This run uses the ASAP7 PDK with modified .lib files. The gates' delay, capacitance and power values were changed, so the results differ from those of the original ASAP7. The other PDK files (.lef, .gds, wire RC) are unchanged.

[src/rtl/fir_mac_sequencer.sv]
// fir_mac_sequencer: control schedule for a time-multiplexed FIR datapath.
// Accepts one sample per handshake, steps a shared MAC unit through all taps,
// waits out the MAC pipeline latency and presents the result via valid/ready.
// The delay line is zero-flushed after reset and on request from IDLE.
module fir_mac_sequencer #(
    parameter int NTAPS   = 16,
    parameter int ADDR_W  = 4,
    parameter int MAC_LAT = 2
) (
    input  logic              clk_i,
    input  logic              rst_ni,
    input  logic              in_valid_i,
    output logic              in_ready_o,
    input  logic              flush_i,
    output logic              wr_en_o,
    output logic              wr_zero_o,
    output logic [ADDR_W-1:0] wr_addr_o,
    output logic [ADDR_W-1:0] rd_addr_o,
    output logic [ADDR_W-1:0] coef_addr_o,
    output logic              mac_en_o,
    output logic              mac_clr_o,
    output logic              mac_last_o,
    output logic              out_valid_o,
    input  logic              out_ready_i,
    output logic              busy_o
);

    typedef enum logic [2:0] {
        S_INIT  = 3'd0,
        S_FLUSH = 3'd1,
        S_IDLE  = 3'd2,
        S_MAC   = 3'd3,
        S_DRAIN = 3'd4,
        S_HOLD  = 3'd5
    } state_t;

    // Last value of the tap/step counter, and last drain step.
    localparam logic [ADDR_W:0]   K_LAST    = (ADDR_W+1)'(NTAPS - 1);
    localparam logic [2:0]        D_LAST    = 3'(MAC_LAT - 1);
    localparam logic [ADDR_W-1:0] HEAD_INIT = ADDR_W'(NTAPS - 1);

    state_t              state_q, state_d;
    logic [ADDR_W-1:0]   head_q, head_d;
    logic [ADDR_W:0]     k_q, k_d;
    logic [2:0]          drain_q, drain_d;
    logic [ADDR_W-1:0]   k_addr;

    assign k_addr = k_q[ADDR_W-1:0];

    // State, newest-sample pointer and counters; reset discards any work in flight.
    always_ff @(posedge clk_i or negedge rst_ni) begin
        if (!rst_ni) begin
            state_q <= S_INIT;
            head_q  <= HEAD_INIT;
            k_q     <= '0;
            drain_q <= '0;
        end else begin
            state_q <= state_d;
            head_q  <= head_d;
            k_q     <= k_d;
            drain_q <= drain_d;
        end
    end

    // Next-state logic and output decode; everything defaults to idle/zero.
    always_comb begin
        state_d     = state_q;
        head_d      = head_q;
        k_d         = k_q;
        drain_d     = drain_q;
        in_ready_o  = 1'b0;
        wr_en_o     = 1'b0;
        wr_zero_o   = 1'b0;
        wr_addr_o   = '0;
        rd_addr_o   = '0;
        coef_addr_o = '0;
        mac_en_o    = 1'b0;
        mac_clr_o   = 1'b0;
        mac_last_o  = 1'b0;
        out_valid_o = 1'b0;
        busy_o      = 1'b0;

        case (state_q)
            S_INIT: begin
                head_d  = HEAD_INIT;
                k_d     = '0;
                state_d = S_FLUSH;
            end

            S_FLUSH: begin
                busy_o    = 1'b1;
                wr_en_o   = 1'b1;
                wr_zero_o = 1'b1;
                wr_addr_o = k_addr;
                if (k_q == K_LAST) begin
                    head_d  = HEAD_INIT;
                    state_d = S_IDLE;
                end else begin
                    k_d = k_q + 1'b1;
                end
            end

            S_IDLE: begin
                // A pending flush blocks acceptance so no sample is lost to it.
                in_ready_o = ~flush_i;
                if (flush_i) begin
                    k_d     = '0;
                    state_d = S_FLUSH;
                end else if (in_valid_i) begin
                    wr_en_o   = 1'b1;
                    wr_addr_o = head_q + 1'b1;
                    head_d    = head_q + 1'b1;
                    k_d       = '0;
                    state_d   = S_MAC;
                end
            end

            S_MAC: begin
                busy_o      = 1'b1;
                mac_en_o    = 1'b1;
                coef_addr_o = k_addr;
                rd_addr_o   = head_q - k_addr;
                mac_clr_o   = (k_q == '0);
                mac_last_o  = (k_q == K_LAST);
                if (k_q == K_LAST) begin
                    drain_d = '0;
                    state_d = (MAC_LAT == 0) ? S_HOLD : S_DRAIN;
                end else begin
                    k_d = k_q + 1'b1;
                end
            end

            S_DRAIN: begin
                // Let the last product propagate into the accumulator.
                busy_o = 1'b1;
                if (drain_q == D_LAST) begin
                    state_d = S_HOLD;
                end else begin
                    drain_d = drain_q + 3'd1;
                end
            end

            S_HOLD: begin
                busy_o      = 1'b1;
                out_valid_o = 1'b1;
                if (out_ready_i) begin
                    state_d = S_IDLE;
                end
            end

            default: begin
                state_d = S_INIT;
            end
        endcase
    end

endmodule

[config.mk]
export PLATFORM = asap7
export DESIGN_NAME = fir_mac_sequencer
export DESIGN_NICKNAME = d
export VERILOG_FILES = /design/src/rtl/fir_mac_sequencer.sv
export SDC_FILE = /design/constraint.sdc
export NUM_CORES = 1
export LEC_CHECK = 0
export BUFFER_PORTS_ARGS = -buffer_cell BUFx2_ASAP7_75t_R
export CORE_ASPECT_RATIO = 1.5
export CORE_MARGIN = 1
export CORE_UTILIZATION = 30
export CORNER = TC
export CTS_CLUSTER_SIZE = 20
export DETAILED_ROUTE_END_ITERATION = 8
export GPL_TIMING_DRIVEN = 0
export PLACE_DENSITY = 0.52
export SLEW_MARGIN = 40
export SYNTH_ARGS = -nofsm -noshare
export SYNTH_HDL_FRONTEND = slang
export SYNTH_SLANG_ARGS = --single-unit
export TC_NLDM_LIB_FILES = /design/modified/asap7sc7p5t_AO_RVT_TT_nldm_211120.lib /design/modified/asap7sc7p5t_INVBUF_RVT_TT_nldm_220122.lib /design/modified/asap7sc7p5t_OA_RVT_TT_nldm_211120.lib /design/modified/asap7sc7p5t_SIMPLE_RVT_TT_nldm_211120.lib /design/modified/asap7sc7p5t_SEQ_RVT_TT_nldm_220123.lib
[constraint.sdc]
# times in ps, capacitances in fF
create_clock -name clk_i -period 1110 [get_ports clk_i]
set_clock_uncertainty 20 [all_clocks]
set_input_delay 222 -clock clk_i [delete_from_list [all_inputs] [get_ports clk_i]]
set_output_delay 222 -clock clk_i [all_outputs]
set_load 2 [all_outputs]
[asap7_excerpts/config.mk]
# From asap7/config.mk (excerpt)
# The design's config.mk overrides what is set with ?=.
export DONT_USE_CELLS          = *x1p*_ASAP7* *xp*_ASAP7*
export DONT_USE_CELLS          += SDF* ICG*
export IO_PLACER_H             ?= M4
export IO_PLACER_V             ?= M5
export PLACE_DENSITY ?= 0.60
export MIN_ROUTING_LAYER       ?= M2
export MIN_CLK_ROUTING_LAYER   ?= M4
export MAX_ROUTING_LAYER       ?= M7
[asap7_excerpts/tech.lef]
# From asap7/lef/asap7_tech_1x_201209.lef (excerpt)
LAYER M2
  TYPE ROUTING ;
  DIRECTION HORIZONTAL ;
  WIDTH 0.018 ;
  PITCH 0.045 0.036 ;
END M2
LAYER M3
  TYPE ROUTING ;
  DIRECTION VERTICAL ;
  PITCH 0.036 ;
  WIDTH 0.018 ;
END M3
LAYER M4
  TYPE ROUTING ;
  DIRECTION HORIZONTAL ;
  PITCH 0.048 ;
  WIDTH 0.024 ;
END M4
LAYER M5
  TYPE ROUTING ;
  DIRECTION VERTICAL ;
  PITCH 0.048 ;
  WIDTH 0.024 ;
END M5
LAYER M6
  TYPE ROUTING ;
  DIRECTION HORIZONTAL ;
  PITCH 0.064 ;
  WIDTH 0.032 ;
END M6
LAYER M7
  TYPE ROUTING ;
  DIRECTION VERTICAL ;
  PITCH 0.064 ;
  WIDTH 0.032 ;
  TYPE ROUTING ;
  DIRECTION VERTICAL ;
END M7
# From asap7/lef/asap7sc7p5t_28_R_1x_220121a.lef (excerpt)
SITE asap7sc7p5t
  CLASS CORE ;
  SIZE 0.054 BY 0.270 ;
END asap7sc7p5t
[asap7_excerpts/setRC.tcl]
# From asap7/setRC.tcl (excerpt)
# kohm/um and fF/um, for estimates until the routed wires are extracted.
set_layer_rc -layer M2 -resistance 4.62311E-02 -capacitance 1.84542E-01
set_layer_rc -layer M3 -resistance 3.63251E-02 -capacitance 1.53955E-01
set_layer_rc -layer M4 -resistance 2.03083E-02 -capacitance 1.89434E-01
set_layer_rc -layer M5 -resistance 1.93005E-02 -capacitance 1.71593E-01
set_layer_rc -layer M6 -resistance 1.18619E-02 -capacitance 1.76146E-01
set_layer_rc -layer M7 -resistance 1.25311E-02 -capacitance 1.47030E-01
set_wire_rc -signal -resistance 3.23151E-02 -capacitance 1.73323E-01
set_wire_rc -clock -resistance 5.13971E-02 -capacitance 1.44549E-01
[asap7_excerpts/modified/cells.lib]
/* modified .lib (not the original values) */
/* Excerpt of the modified library that the flow read. It holds, for a selection of cell families,
   the type with the most instances after synthesis. It also covers part of the worst setup path
   after layout. Some of that path's arcs have their delay table, with only the index points near
   the path's slews and loads. Of an arc's conditions, only those that set its delay on the path are
   kept. The other tables are samples, cut to their first index points. All files have the units and
   conditions of the first. Other cells, attributes and tables are omitted. */
/* /design/modified/asap7sc7p5t_AO_RVT_TT_nldm_211120.lib (modified) */
library (asap7sc7p5t_AO_RVT_TT_nldm_211120) {
  delay_model : table_lookup;
  capacitive_load_unit (1,ff);
  leakage_power_unit : "1pW";
  time_unit : "1ps";
  voltage_unit : "1V";
  nom_voltage : 0.7;
  lu_table_template (delay_template_7x7_x1) {
    variable_1 : input_net_transition;
    variable_2 : total_output_net_capacitance;
  }
  power_lut_template (power_template_7x7_x1) {
    variable_1 : input_transition_time;
    variable_2 : total_output_net_capacitance;
  }
  cell (AO21x1_ASAP7_75t_R) {
    area : 0.08748;
    leakage_power () {
      value : 213.546;
    }
    pin (Y) {
      direction : output;
      function : "(A1 * A2) + (B)";
      internal_power () {
        related_pin : "B";
        when : "(!A1 * !A2)";
        rise_power (power_template_7x7_x1) {
          index_1 ("5, 10, 20");
          index_2 ("0.72, 1.44, 2.88");
          values ( \
            "0.0950077, 0.0988184, 0.101938", \
            "0.0910973, 0.0946928, 0.0979273", \
            "0.0872658, 0.0902961, 0.0943779" \
          );
        }
      }
    }
    pin (A1) {
      direction : input;
      capacitance : 0.494862;
    }
    pin (A2) {
      direction : input;
      capacitance : 0.507318;
    }
    pin (B) {
      direction : input;
      capacitance : 0.507956;
    }
  }
  cell (AO32x1_ASAP7_75t_R) {
    area : 0.11664;
    pin (Y) {
      direction : output;
      function : "(A1 * A2 * A3) + (B1 * B2)";
      timing () {
        related_pin : "A1";
        timing_sense : positive_unate;
        timing_type : combinational;
        when : "(A2 * A3 * B1 * !B2)";
        cell_rise (delay_template_7x7_x1) {
          index_1 ("20, 40");
          index_2 ("0.72, 1.44");
          values ( \
            "23.5429, 26.8436", \
            "28.0279, 31.3923" \
          );
        }
      }
    }
    pin (A1) {
      direction : input;
      capacitance : 0.447135;
    }
    pin (A2) {
      direction : input;
      capacitance : 0.371016;
    }
    pin (A3) {
      direction : input;
      capacitance : 0.414141;
    }
    pin (B1) {
      direction : input;
      capacitance : 0.394315;
    }
    pin (B2) {
      direction : input;
      capacitance : 0.357008;
    }
  }
}
/* /design/modified/asap7sc7p5t_INVBUF_RVT_TT_nldm_220122.lib (modified) */
library (asap7sc7p5t_INVBUF_RVT_TT_nldm_211120) {
  lu_table_template (delay_template_7x7_x1) {
    variable_1 : input_net_transition;
    variable_2 : total_output_net_capacitance;
  }
  cell (BUFx2_ASAP7_75t_R) {
    area : 0.0729;
    leakage_power () {
      value : 263.302;
    }
    pin (Y) {
      direction : output;
      function : "A";
      timing () {
        related_pin : "A";
        timing_sense : positive_unate;
        timing_type : combinational;
        cell_rise (delay_template_7x7_x1) {
          index_1 ("5, 10");
          index_2 ("1.44, 2.88");
          values ( \
            "25.1945, 30.1272", \
            "27.8392, 32.6683" \
          );
        }
        cell_fall (delay_template_7x7_x1) {
          index_1 ("5, 10");
          index_2 ("1.44, 2.88, 5.76");
          values ( \
            "27.1494, 31.631, 39.3673", \
            "29.6268, 34.1403, 41.8775" \
          );
        }
      }
    }
    pin (A) {
      direction : input;
      capacitance : 0.427423;
    }
  }
  cell (BUFx3_ASAP7_75t_R) {
    area : 0.08748;
    pin (Y) {
      direction : output;
      function : "A";
      timing () {
        related_pin : "A";
        timing_sense : positive_unate;
        timing_type : combinational;
        cell_rise (delay_template_7x7_x1) {
          index_1 ("10, 20");
          index_2 ("1.44, 2.88, 5.76, 11.52");
          values ( \
            "25.1488, 28.6696, 34.871, 46.4617", \
            "29.987, 33.4728, 39.6327, 51.099" \
          );
        }
      }
    }
    pin (A) {
      direction : input;
      capacitance : 0.503672;
    }
  }
  cell (INVx1_ASAP7_75t_R) {
    area : 0.04374;
    leakage_power () {
      value : 63.4369;
    }
    pin (Y) {
      direction : output;
      function : "!A";
      timing () {
        related_pin : "A";
        timing_sense : negative_unate;
        timing_type : combinational;
        cell_rise (delay_template_7x7_x1) {
          index_1 ("20, 40");
          index_2 ("0.72, 1.44");
          values ( \
            "11.1295, 14.6579", \
            "15.0623, 19.8707" \
          );
        }
      }
    }
    pin (A) {
      direction : input;
      capacitance : 0.52074;
    }
  }
}
/* /design/modified/asap7sc7p5t_OA_RVT_TT_nldm_211120.lib (modified) */
library (asap7sc7p5t_OA_RVT_TT_nldm_211120) {
  lu_table_template (delay_template_7x7_x1) {
    variable_1 : input_net_transition;
    variable_2 : total_output_net_capacitance;
  }
  cell (OA211x2_ASAP7_75t_R) {
    area : 0.11664;
    leakage_power () {
      value : 280.449;
    }
    pin (Y) {
      direction : output;
      function : "(A1 * B * C) + (A2 * B * C)";
      timing () {
        related_pin : "A1";
        timing_sense : positive_unate;
        timing_type : combinational;
        cell_rise (delay_template_7x7_x1) {
          index_1 ("5, 10");
          index_2 ("1.44, 2.88, 5.76");
          values ( \
            "29.6961, 34.4221, 42.3126", \
            "31.2866, 36.0185, 43.8997" \
          );
        }
      }
    }
    pin (A1) {
      direction : input;
      capacitance : 0.463687;
    }
    pin (A2) {
      direction : input;
      capacitance : 0.491063;
    }
    pin (B) {
      direction : input;
      capacitance : 0.374121;
    }
    pin (C) {
      direction : input;
      capacitance : 0.384231;
    }
  }
}
/* /design/modified/asap7sc7p5t_SIMPLE_RVT_TT_nldm_211120.lib (modified) */
library (asap7sc7p5t_SIMPLE_RVT_TT_nldm_211120) {
  lu_table_template (delay_template_7x7_x1) {
    variable_1 : input_net_transition;
    variable_2 : total_output_net_capacitance;
  }
  power_lut_template (power_template_7x7_x1) {
    variable_1 : input_transition_time;
    variable_2 : total_output_net_capacitance;
  }
  cell (AND2x2_ASAP7_75t_R) {
    area : 0.08748;
    pin (Y) {
      direction : output;
      function : "(A * B)";
      timing () {
        related_pin : "B";
        timing_sense : positive_unate;
        timing_type : combinational;
        cell_rise (delay_template_7x7_x1) {
          index_1 ("20, 40");
          index_2 ("1.44, 2.88, 5.76");
          values ( \
            "32.2807, 37.0763, 45.5037", \
            "39.1087, 44.0215, 52.546" \
          );
        }
      }
    }
    pin (A) {
      direction : input;
      capacitance : 0.357661;
    }
    pin (B) {
      direction : input;
      capacitance : 0.389478;
    }
  }
  cell (AND3x1_ASAP7_75t_R) {
    area : 0.08748;
    leakage_power () {
      value : 125.95;
    }
    pin (Y) {
      direction : output;
      function : "(A * B * C)";
      internal_power () {
        related_pin : "C";
        rise_power (power_template_7x7_x1) {
          index_1 ("5, 10");
          index_2 ("0.72, 1.44, 2.88");
          values ( \
            "0.0490364, 0.0511754, 0.0534745", \
            "0.0474239, 0.0494649, 0.0517778" \
          );
        }
      }
    }
    pin (A) {
      direction : input;
      capacitance : 0.436419;
    }
    pin (B) {
      direction : input;
      capacitance : 0.409231;
    }
    pin (C) {
      direction : input;
      capacitance : 0.408695;
    }
  }
  cell (AND4x1_ASAP7_75t_R) {
    area : 0.10206;
    pin (Y) {
      direction : output;
      function : "(A * B * C * D)";
      timing () {
        related_pin : "D";
        timing_sense : positive_unate;
        timing_type : combinational;
        cell_rise (delay_template_7x7_x1) {
          index_1 ("5, 10, 20");
          index_2 ("0.72, 1.44");
          values ( \
            "39.6487, 45.2237", \
            "40.8658, 46.4402", \
            "42.9542, 48.5195" \
          );
        }
      }
    }
    pin (A) {
      direction : input;
      capacitance : 0.440019;
    }
    pin (B) {
      direction : input;
      capacitance : 0.408866;
    }
    pin (C) {
      direction : input;
      capacitance : 0.406485;
    }
    pin (D) {
      direction : input;
      capacitance : 0.420156;
    }
  }
  cell (FAx1_ASAP7_75t_R) {
    area : 0.20412;
    leakage_power () {
      value : 354.356;
    }
    pin (CON) {
      direction : output;
      function : "(!A * !B) + (!A * !CI) + (!B * !CI)";
      timing () {
        related_pin : "A";
        timing_sense : negative_unate;
        timing_type : combinational;
        cell_rise (delay_template_7x7_x1) {
          index_1 ("5, 10, 20");
          index_2 ("0.72, 1.44, 2.88");
          values ( \
            "20.0122, 25.8827, 37.5595", \
            "21.6791, 27.6056, 39.2681", \
            "24.6619, 30.581, 42.2899" \
          );
        }
      }
    }
    pin (SN) {
      direction : output;
      function : "(A * B * !CI) + (A * !B * CI) + (!A * B * CI) + (!A * !B * !CI)";
    }
    pin (A) {
      direction : input;
      capacitance : 1.77215;
    }
    pin (B) {
      direction : input;
      capacitance : 1.93681;
    }
    pin (CI) {
      direction : input;
      capacitance : 1.44963;
    }
  }
  cell (NAND2x1_ASAP7_75t_R) {
    area : 0.08748;
    leakage_power () {
      value : 143.24;
    }
    pin (Y) {
      direction : output;
      function : "(!A) + (!B)";
      timing () {
        related_pin : "A";
        timing_sense : negative_unate;
        timing_type : combinational;
        cell_rise (delay_template_7x7_x1) {
          index_1 ("5, 10, 20");
          index_2 ("0.72, 1.44, 2.88");
          values ( \
            "13.0751, 16.81, 24.0947", \
            "15.2365, 19.094, 26.3544", \
            "19.8459, 23.6307, 30.981" \
          );
        }
      }
    }
    pin (A) {
      direction : input;
      capacitance : 0.81195;
    }
    pin (B) {
      direction : input;
      capacitance : 0.812071;
    }
  }
  cell (NOR2x1_ASAP7_75t_R) {
    area : 0.08748;
    leakage_power () {
      value : 183;
    }
    pin (Y) {
      direction : output;
      function : "(!A * !B)";
      timing () {
        related_pin : "A";
        timing_sense : negative_unate;
        timing_type : combinational;
        cell_rise (delay_template_7x7_x1) {
          index_1 ("5, 10");
          index_2 ("0.72, 1.44");
          values ( \
            "8.73638, 11.3774", \
            "10.1517, 12.8136" \
          );
        }
      }
    }
    pin (A) {
      direction : input;
      capacitance : 0.791074;
    }
    pin (B) {
      direction : input;
      capacitance : 0.803572;
    }
  }
  cell (OR4x1_ASAP7_75t_R) {
    area : 0.10206;
    leakage_power () {
      value : 165.218;
    }
    pin (Y) {
      direction : output;
      function : "(A) + (B) + (C) + (D)";
      timing () {
        related_pin : "A";
        timing_sense : positive_unate;
        timing_type : combinational;
        cell_rise (delay_template_7x7_x1) {
          index_1 ("5, 10");
          index_2 ("0.72, 1.44");
          values ( \
            "14.4413, 17.7216", \
            "16.2548, 19.5196" \
          );
        }
      }
    }
    pin (A) {
      direction : input;
      capacitance : 0.608098;
    }
    pin (B) {
      direction : input;
      capacitance : 0.562892;
    }
    pin (C) {
      direction : input;
      capacitance : 0.558733;
    }
    pin (D) {
      direction : input;
      capacitance : 0.578577;
    }
  }
  cell (TIEHIx1_ASAP7_75t_R) {
    area : 0.04374;
    leakage_power () {
      value : 1.11358;
    }
    pin (H) {
      direction : output;
      function : "1";
    }
  }
  cell (XNOR2x2_ASAP7_75t_R) {
    area : 0.16038;
    leakage_power () {
      value : 340.613;
    }
    pin (Y) {
      direction : output;
      function : "(A * B) + (!A * !B)";
      timing () {
        related_pin : "A";
        timing_sense : positive_unate;
        timing_type : combinational;
        when : "B";
        cell_rise (delay_template_7x7_x1) {
          index_1 ("5, 10");
          index_2 ("1.44, 2.88");
          values ( \
            "34.1865, 39.956", \
            "35.989, 41.7577" \
          );
        }
      }
    }
    pin (A) {
      direction : input;
      capacitance : 0.797577;
    }
    pin (B) {
      direction : input;
      capacitance : 0.771085;
    }
  }
}
/* /design/modified/asap7sc7p5t_SEQ_RVT_TT_nldm_220123.lib (modified) */
library (asap7sc7p5t_SEQ_RVT_TT_nldm_220123) {
  lu_table_template (delay_template_7x7) {
    variable_1 : input_net_transition;
    variable_2 : total_output_net_capacitance;
  }
  power_lut_template (passive_power_template_7x1) {
    variable_1 : input_transition_time;
  }
  cell (DFFASRHQNx1_ASAP7_75t_R) {
    area : 0.37908;
    leakage_power () {
      value : 412.634;
    }
    pin (QN) {
      direction : output;
      function : "IQN";
      timing () {
        related_pin : "CLK";
        timing_sense : non_unate;
        timing_type : rising_edge;
        cell_rise (delay_template_7x7) {
          index_1 ("5, 10, 20");
          index_2 ("0.72, 1.44, 2.88");
          values ( \
            "61.0303, 67.2024, 77.3519", \
            "63.0827, 69.2528, 79.4092", \
            "67.0757, 73.2663, 83.4117" \
          );
        }
      }
    }
    pin (CLK) {
      direction : input;
      capacitance : 0.476786;
      internal_power () {
        when : "(!D * !RESETN * !SETN * !QN)";
        rise_power (passive_power_template_7x1) {
          index_1 ("5, 10");
          values ( \
            "0.176229, 0.174311" \
          );
        }
      }
    }
    pin (D) {
      direction : input;
      capacitance : 0.578529;
    }
    pin (RESETN) {
      direction : input;
      capacitance : 0.761984;
    }
    pin (SETN) {
      direction : input;
      capacitance : 1.11183;
    }
    ff (IQN,IQNN) {
      clear : "!SETN";
      clocked_on : "CLK";
      next_state : "!D";
      preset : "!RESETN";
    }
  }
}
Results with the modified .lib:
Cells and area after synthesis, for the excerpt's cell types --
Cells by type:
- INVx1 | count 18, area 0.787 µm²
- DFFASRHQNx1 | count 15, area 5.686 µm²
- AO21x1 | count 13, area 1.137 µm²
- AND3x1 | count 10, area 0.875 µm²
- AND2x2 | count 9, area 0.787 µm²
- NAND2x1 | count 9, area 0.787 µm²
- BUFx2 | count 8, area 0.583 µm²
- NOR2x1 | count 6, area 0.525 µm²
- XNOR2x2 | count 5, area 0.802 µm²
- OA211x2 | count 5, area 0.583 µm²
- BUFx3 | count 5, area 0.437 µm²
- AO32x1 | count 4, area 0.467 µm²
- OR4x1 | count 4, area 0.408 µm²
- AND4x1 | count 3, area 0.306 µm²
- FAx1 | count 1, area 0.204 µm²
- TIEHIx1 | count 1, area 0.044 µm²
- types not in the excerpt (14) | count 33, area 3.820 µm²
- total | count 149, area 18.240 µm²

Slew, load and delay along the final worst setup path --
Loads are pin plus wire capacitance. Wire resistance can move a delay away from a plain table lookup.
Start of the path: kind in2out, input arrival 222.0 ps
Arc by arc:
- BUFx2 | timing arc A to Y, edge in and out fall to fall, input wire delay 0.0 ps, slew at the input 0.1 ps, output load 3.74 fF, cell delay 31.2 ps, arrival at the output 253.3 ps
- INVx1 | timing arc A to Y, edge in and out fall to rise, input wire delay 0.4 ps, slew at the input 26.1 ps, output load 0.48 fF, cell delay 11.0 ps, arrival at the output 264.7 ps
- AND4x1 | timing arc D to Y, edge in and out rise to rise, input wire delay 0.0 ps, slew at the input 11.5 ps, output load 0.60 fF, cell delay 40.2 ps, arrival at the output 304.9 ps
- BUFx3 | timing arc A to Y, edge in and out rise to rise, input wire delay 0.0 ps, slew at the input 18.3 ps, output load 4.04 fF, cell delay 34.8 ps, arrival at the output 339.8 ps
- AND2x2 | timing arc B to Y, edge in and out rise to rise, input wire delay 0.6 ps, slew at the input 24.6 ps, output load 2.13 fF, cell delay 36.1 ps, arrival at the output 376.5 ps
- AO32x1 | timing arc A1 to Y, edge in and out rise to rise, input wire delay 0.1 ps, slew at the input 20.6 ps, output load 0.56 fF, cell delay 23.0 ps, arrival at the output 399.5 ps
- BUFx3 | timing arc A to Y, edge in and out rise to rise, input wire delay 0.0 ps, slew at the input 11.4 ps, output load 0.49 fF, cell delay 23.5 ps, arrival at the output 423.0 ps
- BUFx2 | timing arc A to Y, edge in and out rise to rise, input wire delay 0.0 ps, slew at the input 9.1 ps, output load 2.25 fF, cell delay 30.0 ps, arrival at the output 453.1 ps
End of the path: data arrival time 453.3 ps, required time 868.0 ps, path slack 414.7 ps

Results with the modified .lib:
==> out/metrics.cfg <==
[sta]
worst_slack_ps = 415
finalHoldViolations = 0
worst_slew_pin_slew_ps = 116
finalCritPeriodShare = 0.626
rsz0062_at_grt = false
slew_violations = 0
finalSetupViolCount = 0
slew_headroom = 0.637
max_freq_ghz = 1.44
min_period_ps = 695
finalSetupTns_ps = 0

[cts]
cts_hold_buffers = 0
cts_setup_buffers = 0
cts_buffers = 3
post_cts.resized_instances = 0
clockBufferDepth = 2
cts_tree = done
clock-sinks = 15
clk_latency_ps = 65
ctsHtreeMaxLevel = 1
clkTransAtPathRegs_ps = 42
root_buffer = BUFx2

[critical_path]
path_cells = BUFx2 -> INVx1 -> AND4x1 -> BUFx3 -> AND2x2 -> AO32x1 -> BUFx3 -> BUFx2
crit_required_ps = 868
critPathArrivalTime_ps = 453
critPathKind = primary input to output pin
cp-start-kind = primary input
crit_fanout = 7
reg2reg_slack_ps = 769
crit_path_end_kind = output pin
crit_path_top_delay_cell = AND4x1
crit_path_max_incr_delay_ps = 40

[die]
initial_utilization = 0.306
die_w_um = 8.37
die_h_um = 11.5
dieArea_um2 = 96.6
pin_count = 25
coreArea_um2 = 59.7
placementRows = 35

[drt]
vias = 1403
drc = 0
drt-pass1-iter-count = 2
wl_per_cell_um = 1.51
vias_per_cell = 5.38
routed_wl_um = 393
drt_iter0_drc = 24
wl_m4_um = 34
route.m3.wl_um = 196
ant_nets = 0
m2Wirelength_um = 156

[synthesis]
yosys_register_bits = 15
ys_warn_count = 1
ys_types = 30
synthesis.area_um2 = 18.2
netlist_instances = 149
yosysSeqAreaShare = 0.312
syn_area_per_cell_um2 = 0.122

[power]
peakVddDrop_mv = 0.527
powerDensity_nw_per_um2 = 3720
leakage_nw = 30.3
p_total_uw = 85.3

[status]
outcome = finished clean

[place]
globalplace.congestion = 0.528
place_ws_ps = 415
portBuffers = 24
placed_area_um2 = 22.6
place_hpwl_um = 300

[grt]
grt_usage = 0.0517
grt_pass1_wl_um = 650
gr-total-overflow = 0
grt_pass1_vias = 1378
grt_max_degree = 16

[job]
maxCapViolCount = 0

[final_layout]
fillCellCount = 336
area_delta_synth_final_pct = 25.8
drive_above_1_share = 0.403
mostFrequentLayoutCells = 35 x BUFx2, 18 x INVx1, 15 x DFFASRHQNx1, 15 x TIEHIx1, 13 x AO21x1
final_common_cell = BUFx2
n_antenna_cell = 0
final_area_um2 = 22.9
nets = 198

[min_path]
min_path_type = register to register

-- logic make-up (layout without fill, tap and decap cells) --
group	Yosys count	count (layout)	synth area share
XOR/XNOR	7	7	0.0616
AND/OR/NAND/NOR	49	49	0.244
adder cells (fa/ha/maj)	1	1	0.0112
other	1	15	0.00240
flip-flops	15	15	0.312
AO/OA/AOI/OAI	41	41	0.247
buffers and inverters	35	63	0.122
-- final timing paths --
| path | from | to | cells after the start |
|---|---|---|---|
| max in group asynchronous | rst_ni | head_q[3]$_DFFE_PN1P_ | 1 |
| min in group asynchronous | rst_ni | state_q[1]$_DFFE_PN0P_ | 1 |
| worst max register to register | state_q[2]$_DFFE_PN0P_ | k_q[3]$_DFFE_PN0P_ | 6 |
| worst min register to register | head_q[3]$_DFFE_PN1P_ | head_q[3]$_DFFE_PN1P_ | 1 |
| worst max-delay path | flush_i | wr_addr_o[2] | 8 |
| worst min-delay path | head_q[3]$_DFFE_PN1P_ | head_q[3]$_DFFE_PN1P_ | 1 |
-- synthesized netlist by cell type --
library cell,number,share of area
BUFx6f,2,0.016
OR4x1,4,0.022
OA22x2,1,0.0080
OAI21x1,2,0.013
FAx1,1,0.011
INVx2,1,0.0032
INVx1,18,0.043
AO32x1,4,0.026
OR3x1,4,0.019
AO22x1,1,0.0072
OA31x2,1,0.012
OA21x2,5,0.028
AND2x4,1,0.0080
NOR2x1,6,0.029
BUFx2,8,0.032
NAND2x1,9,0.043
TIEHIx1,1,0.0024
XNOR2x2,5,0.044
OA211x2,5,0.032
AO21x1,13,0.062
INVx3,1,0.0040
BUFx3,5,0.024
OR2x2,3,0.014
AOI22x1,1,0.0080
AND2x2,9,0.043
AOI21x1,8,0.051
DFFASRHQNx1,15,0.31
AND3x1,10,0.048
AND4x1,3,0.017
XOR2x2,2,0.018
-- layer usage --
| metal | global-route usage | vias up | share of wire |
|---|---|---|---|
| M1 | - | 563 | - |
| M2 | 0.114 | 779 | 0.40 |
| M3 | 0.109 | 54 | 0.50 |
| M4 | 0.0162 | 7 | 0.087 |
| M5 | 0.0117 | 0 | 0.013 |
| M6 | 0 | 0 | 0 |
| M7 | 0 | - | 0 |
-- power by group --
group          total, mW  leakage [nW]  internal, mW  switching, mW
registers         0.0158          3.56        0.0127        0.00312
logic             0.0621          26.2        0.0241         0.0380
clock network    0.00738         0.592       0.00214        0.00524
-- worst max-delay path: cells and delay by family --
| family | cells | cell delay (ps) |
|---|---|---|
| buffers and inverters | 5 | 131 |
| and+or+nand+nor | 2 | 76 |
| AOI/OAI and AO/OA | 1 | 23 |
-- flip-flops by register name, indices dropped and copies added (netlist names) --
signal and cells:
k_q 5, head_q 4, state_q 3, drain_q 3
-- metrics by stage --
step	hold WS (ps)	std cells	utilization
floorplan	49.2	163	-
global placement	52.8	257	0.379
detailed placement	53.4	257	0.379
CTS	51.8	261	0.384
global route	53.5	261	0.384
finish	50.4	261	0.384
-- area by class of cell --
type,count,area [um2],share of cell area
buffer,15,1.31,0.0572
clock buffer,4,0.306,0.0133
inverter,20,0.919,0.0400
multi-input combinational,98,10.3,0.448
sequential,15,5.69,0.248
tap,70,2.04,0.0889
tie,15,0.656,0.0286
timing repair buffer,24,1.75,0.0762
Note: power is estimated with default switching activity, not from simulation.
